**src/rtl/mdu_ctrl_pkg.sv**
```systemverilog
// Shared definitions for the multiply/divide unit controller:
// operation codes, HI/LO direct-write codes, latencies and FSM encoding.
package mdu_ctrl_pkg;

    localparam logic [1:0] MDOP_MULT  = 2'b00;
    localparam logic [1:0] MDOP_MULTU = 2'b01;
    localparam logic [1:0] MDOP_DIV   = 2'b10;
    localparam logic [1:0] MDOP_DIVU  = 2'b11;

    localparam logic [1:0] HILO_NONE  = 2'b00;
    localparam logic [1:0] HILO_HI    = 2'b01;
    localparam logic [1:0] HILO_LO    = 2'b10;

    localparam int MULT_CYC = 5;
    localparam int DIV_CYC  = 10;

    typedef enum logic {
        IDLE = 1'b0,
        BUSY = 1'b1
    } state_t;

endpackage

```
**src/rtl/mdu_ctrl.sv**
```systemverilog
// Multiply/divide unit controller: fixed-latency mult/multu/div/divu with
// architectural HI/LO registers and mthi/mtlo direct writes.
// Configuration macro: MDU_DIV_EN -- when defined, div/divu are supported;
// otherwise a divide Start is ignored and no divider is built.
module mdu_ctrl
    import mdu_ctrl_pkg::*;
(
    input  logic        clk,
    input  logic        rst_n,
    input  logic        Start,
    input  logic [1:0]  MDOp,
    input  logic [31:0] A,
    input  logic [31:0] B,
    input  logic [1:0]  HiLoWr,
    input  logic [31:0] WD,
    output logic        Busy,
    output logic [31:0] HI,
    output logic [31:0] LO
);

    state_t      state, state_n;
    logic [3:0]  cnt;
    logic [1:0]  op_q;
    logic [31:0] a_q, b_q;
    logic        busy_q;
    logic [31:0] hi_q, lo_q;
    logic        op_ok, take, done;
    logic [63:0] ext_a, ext_b, prod;
    logic [31:0] res_hi, res_lo;
    logic        res_ok;

`ifdef MDU_DIV_EN
    assign op_ok = 1'b1;
`else
    assign op_ok = ~MDOp[1];
`endif

    // Next-state logic: accept a supported Start in IDLE, finish when the counter hits 0.
    always_comb begin
        state_n = state;
        take    = 1'b0;
        done    = 1'b0;
        case (state)
            IDLE: if (Start && op_ok) begin
                take    = 1'b1;
                state_n = BUSY;
            end
            BUSY: if (cnt == 4'd0) begin
                done    = 1'b1;
                state_n = IDLE;
            end
            default: state_n = IDLE;
        endcase
    end

    // Result datapath from the captured operands; one multiplier serves both signednesses.
    always_comb begin
        ext_a  = op_q[0] ? {32'b0, a_q} : {{32{a_q[31]}}, a_q};
        ext_b  = op_q[0] ? {32'b0, b_q} : {{32{b_q[31]}}, b_q};
        prod   = ext_a * ext_b;
        res_hi = prod[63:32];
        res_lo = prod[31:0];
`ifdef MDU_DIV_EN
        // Divide by zero still runs the full latency but never commits.
        res_ok = ~op_q[1] | (b_q != 32'd0);
        if (op_q[1] && b_q != 32'd0) begin
            if (op_q[0]) begin
                res_lo = a_q / b_q;
                res_hi = a_q % b_q;
            end else begin
                res_lo = $unsigned($signed(a_q) / $signed(b_q));
                res_hi = $unsigned($signed(a_q) % $signed(b_q));
            end
        end
`else
        // Divides are never accepted here; this only keeps op_q fully used.
        res_ok = ~op_q[1];
`endif
    end

    // State register plus registered Busy flag.
    always_ff @(posedge clk or negedge rst_n) begin
        if (!rst_n) begin
            state  <= IDLE;
            busy_q <= 1'b0;
        end else begin
            state  <= state_n;
            busy_q <= (state_n == BUSY);
        end
    end

    // Operand capture, latency counter and HI/LO update (commit beats direct write).
    always_ff @(posedge clk or negedge rst_n) begin
        if (!rst_n) begin
            cnt  <= 4'd0;
            op_q <= 2'b00;
            a_q  <= 32'd0;
            b_q  <= 32'd0;
            hi_q <= 32'd0;
            lo_q <= 32'd0;
        end else begin
            if (take) begin
                op_q <= MDOp;
                a_q  <= A;
                b_q  <= B;
                cnt  <= MDOp[1] ? 4'(DIV_CYC - 1) : 4'(MULT_CYC - 1);
            end else if (state == BUSY && cnt != 4'd0) begin
                cnt <= cnt - 4'd1;
            end

            if (done && res_ok) begin
                hi_q <= res_hi;
                lo_q <= res_lo;
            end else if (state == IDLE && !take) begin
                case (HiLoWr)
                    HILO_HI: hi_q <= WD;
                    HILO_LO: lo_q <= WD;
                    default: ;
                endcase
            end
        end
    end

    assign Busy = busy_q;
    assign HI   = hi_q;
    assign LO   = lo_q;

endmodule

```
**config.mk**
```make
export PLATFORM = asap7
export DESIGN_NAME = mdu_ctrl
export DESIGN_NICKNAME = d
export VERILOG_FILES = /design/src/rtl/mdu_ctrl_pkg.sv /design/src/rtl/mdu_ctrl.sv
export SDC_FILE = /design/constraint.sdc
export NUM_CORES = 2
export LEC_CHECK = 0
export ABC_AREA = 1
export BUFFER_PORTS_ARGS = -buffer_cell BUFx2_ASAP7_75t_R
export CORE_MARGIN = 1.5
export CORE_UTILIZATION = 40
export CORNER = BC
export DETAILED_ROUTE_END_ITERATION = 8
export GPL_TIMING_DRIVEN = 1
export PLACE_DENSITY_LB_ADDON = 0.1
export SYNTH_ARGS = -nofsm -noshare
export SYNTH_HDL_FRONTEND = slang
export SYNTH_SLANG_ARGS = --single-unit
export TNS_END_PERCENT = 5
```
**constraint.sdc**
```tcl
# times in ps, capacitances in fF
create_clock -name clk -period 1210 [get_ports clk]
set_input_delay 242 -clock clk [delete_from_list [all_inputs] [get_ports clk]]
set_output_delay 242 -clock clk [all_outputs]
set_load 1 [all_outputs]
```
-- Word level (Yosys, flattened, before mapping)
Cells that the tools add are included.
- bits in registers: 135
- input bits: 103
- output and inout port bits: 65
- word-level logic and storage cells: 44
- $add $sub $neg: 1
- multiply operators: 1
- equal/unequal tests: 2
- muxes and demuxes: 17
- bitwise logic cells: 3
- reduce and logical (&&, ||, !) cells: 13
- operator list (cell ; count):
    $mux W32 ; 6
    $mux W64 ; 2
    $mul A64 B64 Y64 ; 1
    $mux W4 ; 3
    $reduce_bool A2 Y1 ; 4
    $mux W1 ; 5
    $logic_and A1 B1 Y1 ; 4
    $logic_not A4 Y1 ; 1
    $reduce_and A2 Y1 ; 2
    $reduce_bool A4 Y1 ; 1
    $sub A4 B1 Y4 const B ; 1
    $not A1 Y1 ; 3
    $eq A2 B1 Y1 const B ; 1
    $eq A2 B2 Y1 const B ; 1
    $pmux W1 S2 ; 1
    $logic_not A1 Y1 ; 1

-- Depth between registers and ports, before layout
- depth in word-level cells: 8
- depth in mapped cells: 43
- gate-level depth less buffers: 39

-- Least setup slack after synthesis
No wires, ideal clock.
- path type: register -> register
- from: register op_q[0]
- to: register hi_q[30] (netlist: HI[30])
- setup time: 14.8 ps
- data arrival time: 976.2 ps
- required time: 1195.2 ps
- setup slack: 219.1 ps
- cell stages (with the launch flop): 33
- path buffers: 4
- cell sequence: DFFASRHQNx1 > NAND2x2 > BUFx12f > BUFx2 > NOR2x1 > XOR2x2 > XOR2x2 > INVx1 > FAx1 > BUFx2 > AO21x1 > INVx1 > FAx1 > BUFx2 > INVx1 > FAx1 > XOR2x2 > XOR2x2 > FAx1 > INVx1 > FAx1 > INVx1 > FAx1 > INVx1 > FAx1 > XOR2x2 > AND2x2 > AND2x2 > AND3x1 > AO221x1 > AO21x1 > XOR2x2 > AO21x1
- longest elaborated chain between the ends: 3
- ends and longest elaborated chain (item ; line ; source):
    start: declaration ; mdu_ctrl.sv:23 ; logic [1:0] op_q;
    start signal: assignment ; mdu_ctrl.sv:103 ; op_q <= MDOp;
    $mux W64, on equally long branches ; mdu_ctrl.sv:58, mdu_ctrl.sv:59 ;
    $mul A64 B64 Y64 (*) ; mdu_ctrl.sv:60 ; prod = ext_a * ext_b;
    $mux W32 (*) ; mdu_ctrl.sv:111 ; if (done && res_ok) begin
    end signal: assignment ; mdu_ctrl.sv:112 ; hi_q <= res_hi;
    end: declaration ; mdu_ctrl.sv:26 ; logic [31:0] hi_q, lo_q;
Every way passes the cells marked *; elsewhere a longest branch is shown, timed or not.
A chain may end at the register's enable or synchronous reset.

-- Worst setup path in the final report
Ends and elaborated chain as after synthesis.

==> insert_results.sql <==
INSERT INTO impl_metrics (metric_group, metric, value, unit) VALUES
('run_status', 'outcome', 'finished clean', ''),
('finish', 'layout_commonest_cell', 'INVx1', ''),
('drt', 'pre_repair_dr_iteration_count', '4', ''),
('sta', 'max_clock_freq', '878', 'MHz'),
('finish', 'most_frequent_cells_in_the_layout', 'INVx1, NOR2x1, FAx1, XOR2x2, AO21x1', ''),
('cts', 'clock_latency', '68', 'ps'),
('cts', 'clk_path_buf_depth', '2', ''),
('sta', 'unrepaired_setup_endpoints_after_global_routing', 'false', ''),
('yosys', 'synth_compound_gate_area_share', '7.17', '%'),
('cts', 'cts-hold-fix-buffers', '0', ''),
('drt', 'avgRoutedWirePerCell', '3.03', 'um'),
('drt', 'detailedRoute.firstIterationViolations', '1310', ''),
('yosys', 'syn-instance-count', '7093', ''),
('sta', 'fin_crit_sh', '94.1', '%'),
('critical_path', 'crit_required', '1267', 'ps'),
('floorplan', 'die_area', '0.00219', 'mm^2'),
('finish', 'antenna_cells', '0', ''),
('global_routing', 'grt_pass1_wl', '33400', 'um'),
('global_routing', 'first_global_vias', '50043', ''),
('yosys', 'synth_top_area_share', '32.4', '%'),
('global_routing', 'grt_use_total', '12.8', '%'),
('drt', 'drt_drc_violations_left', '0', ''),
('critical_path', 'cp_slowest_cell', 'FAx1', ''),
('sta', 'setup_viol', '0', ''),
('placed_design', 'detailedPlacementHpwl', '19600', 'um'),
('yosys', 'post_synth.cell_area_avg', '0.108', 'um^2'),
('sta', 'tightestPinTransition', '269', 'ps'),
('yosys', 'synth_top_area_cell', 'FAx1', ''),
('critical_path', 'crit_type', 'reg -> reg', ''),
('worst_hold_path', 'hold_path_class', 'reg -> reg', ''),
('yosys', 'ys.warnings.count', '1', ''),
('finish', 'design.final.nets', '8518', ''),
('drt', 'routed-via-count', '54075', ''),
('sta', 'report.final.hold_viol_count', '0', ''),
('drt', 'viasPerCell', '7.10', ''),
('yosys', 'synth_seq_area_share', '6.68', '%'),
('cts', 'cts.sinks', '135', ''),
('cts', 'tritoncts', 'built', ''),
('sta', 'tns', '0', 'ps'),
('floorplan', 'initial_core_util', '40.3', '%'),
('cts', 'cts_inserted_buffers', '17', ''),
('global_routing', 'grt-ovfl-total', '0', ''),
('critical_path', 'worstSetupEndpointType', 'flip-flop', ''),
('floorplan', 'die_h', '46.7', 'um'),
('cts', 'cts.reportedPaths.clkPinSlew', '15', 'ps'),
('critical_path', 'cpPeakStageDelay', '154', 'ps'),
('yosys', 'ys_ff_latch', '135', ''),
('critical_path', 'timing.critical_path.fanout_max', '18', ''),
('drt', 'drt-total-wl', '23100', 'um'),
('yosys', 'synth_flop_cell', 'DFFASRHQNx1', ''),
('yosys', 'post_synth_fa_ha_maj_area_fraction', '33.6', '%'),
('finish', 'drive_above_1_share', '19.1', '%'),
('finish', 'area_growth_syn_to_layout', '3.36', '%'),
('yosys', 'synth_async_sr_flop_share', '100', '%'),
('floorplan', 'coreArea', '0.00190', 'mm^2'),
('cts', 'cts-htree-levels', '4', ''),
('sta', 'worst_clock_skew', '11.6', 'ps'),
('yosys', 'post_synth_and_or_nand_nor_area_fraction', '21.3', '%'),
('floorplan', 'top_level_ports', '168', ''),
('placed_design', 'gp_congestion', '0.634', ''),
('cts', 'clk_root_buffer_cell', 'BUFx16f', ''),
('yosys', 'post_synth_xor_area_fraction', '15.0', '%'),
('sta', 'worst_slew_margin_rel', '16.0', '%'),
('critical_path', 'worst-endpoint-arrival', '1196', 'ps'),
('yosys', 'synth.top_cells.by_area', 'FAx1, NOR2x1, INVx1', ''),
('critical_path', 'cp-start-kind', 'flip-flop', ''),
('cts', 'cts_setup_buffers', '0', ''),
('flow_run', 'max-cap-violations', '0', ''),
('floorplan', 'fp-row-count', '161', ''),
('placed_design', 'numPortBuffers', '167', ''),
('yosys', 'synth_comb_area_leader', 'adder cells', ''),
('cts', 'cts.repair.resized', '0', ''),
('yosys', 'synth.cell_area', '766', 'um^2'),
('drt', 'ant_nets', '0', ''),
('sta', 'layout_min_cycle_time', '1139', 'ps'),
('sta', 'final-max-slew-violation-count', '0', ''),
('global_routing', 'pin_count_of_the_biggest_net_entering_global_routing', '68', ''),
('yosys', 'synth_cell_types', '41', ''),
('floorplan', 'die_w', '46.7', 'um');
-- worst max-delay path: cells and delay by family, from the launching register on --
kind | cells | cell delay [ps]
AOI/OAI and AO/OA | 7 | 119
xor gates and xnor gates | 7 | 224
buffers and inverters | 5 | 177
DFF | 1 | 82
and+or+nand+nor | 3 | 83
adders and majority gates | 7 | 410
-- cell usage after synthesis, drive strengths merged, types with 8 or more instances --
master / number
NAND2: 224
FA: 1214
AO21: 277
AO32: 27
AO221: 45
AOI21: 66
XOR2: 628
MAJ: 73
NOR3: 8
BUF: 304
AND3: 38
AND2: 244
NOR2: 1271
XNOR2: 88
OAI21: 68
DFFASRHQN: 135
OA21: 22
INV: 2305
NAND3: 23
-- cell type report --
class	instances	area, um^2
flip-flops and latches	135	51.2
inverters	2305	101
fillers	10604	1110
clock buffers	19	7.73
clock inverters	13	2.48
multi-input cells	4348	590
tie cells	135	5.90
well taps	403	11.8
repair buffers	259	20.8
-- cell families (layout without fill, tap and decap cells) --
kind of cell / after synthesis / count (layout)
AOI/OAI and AO/OA: 525 / 525
adders and majority gates: 1287 / 1287
DFF: 135 / 135
and+or+nand+nor: 1820 / 1820
other: 1 / 135
buffers and inverters: 2609 / 2596
xor gates and xnor gates: 716 / 716
-- metrics by stage --
step | util [%] | setup slack [ps] | area, um^2 | hold WS [ps] | std cells
2_1_floorplan | - | 219 | 771 | 36.9 | 7227
3_3_place_gp | 41.1 | 73.7 | 781 | 38.4 | 7585
3_5_place_dp | 41.1 | 68.6 | 781 | 38.2 | 7585
4_1_cts | 41.7 | 71.5 | 791 | 39.0 | 7617
5_1_grt | 41.7 | 25.5 | 791 | 40.1 | 7617
6_report | 41.7 | 71.3 | 791 | 39.2 | 7617
-- path summary, 6_finish.rpt --
check | cells after the start | end | slack [ps] | start
setup reg to reg | 29 | HI[30]$_DFFE_PN0P_ | 71 | op_q[0]$_DFFE_PN0P_
hold reg to reg | 1 | cnt[2]$_DFFE_PN0P_ | 39 | cnt[2]$_DFFE_PN0P_
hold / removal | 1 | cnt[2]$_DFFE_PN0P_ | 39 | cnt[2]$_DFFE_PN0P_
max in group asynchronous | 3 | b_q[3]$_DFFE_PN0P_ | 854 | rst_n
setup / recovery | 29 | HI[30]$_DFFE_PN0P_ | 71 | op_q[0]$_DFFE_PN0P_
min in group asynchronous | 1 | HI[31]$_DFFE_PN0P_ | 166 | rst_n
-- per-layer routing --
| layer | wire (um) | global-route usage [%] | part of all wire, % | vias up |
|---|---|---|---|---|
| M3 | 11000 | 25.1 | 48 | 3418 |
| M5 | 322 | 1.38 | 1.4 | 2 |
| M7 | 0 | 0 | 0 | - |
| M2 | 9050 | 31.5 | 39 | 33264 |
| M1 | - | - | - | 17196 |
| M6 | 5 | 0 | 0.022 | 0 |
| M4 | 2670 | 4.42 | 12 | 195 |
-- state kept, by name, indices dropped and copies added, names as in the netlist --
signal  flops
Busy        1
cnt         4
HI         32
LO         32
op_q        2
b_q        32
a_q        32
Power is left out: the tool's default activity adds up to more than one toggle a clock period on the data nets, which glitch-free logic cannot reach.
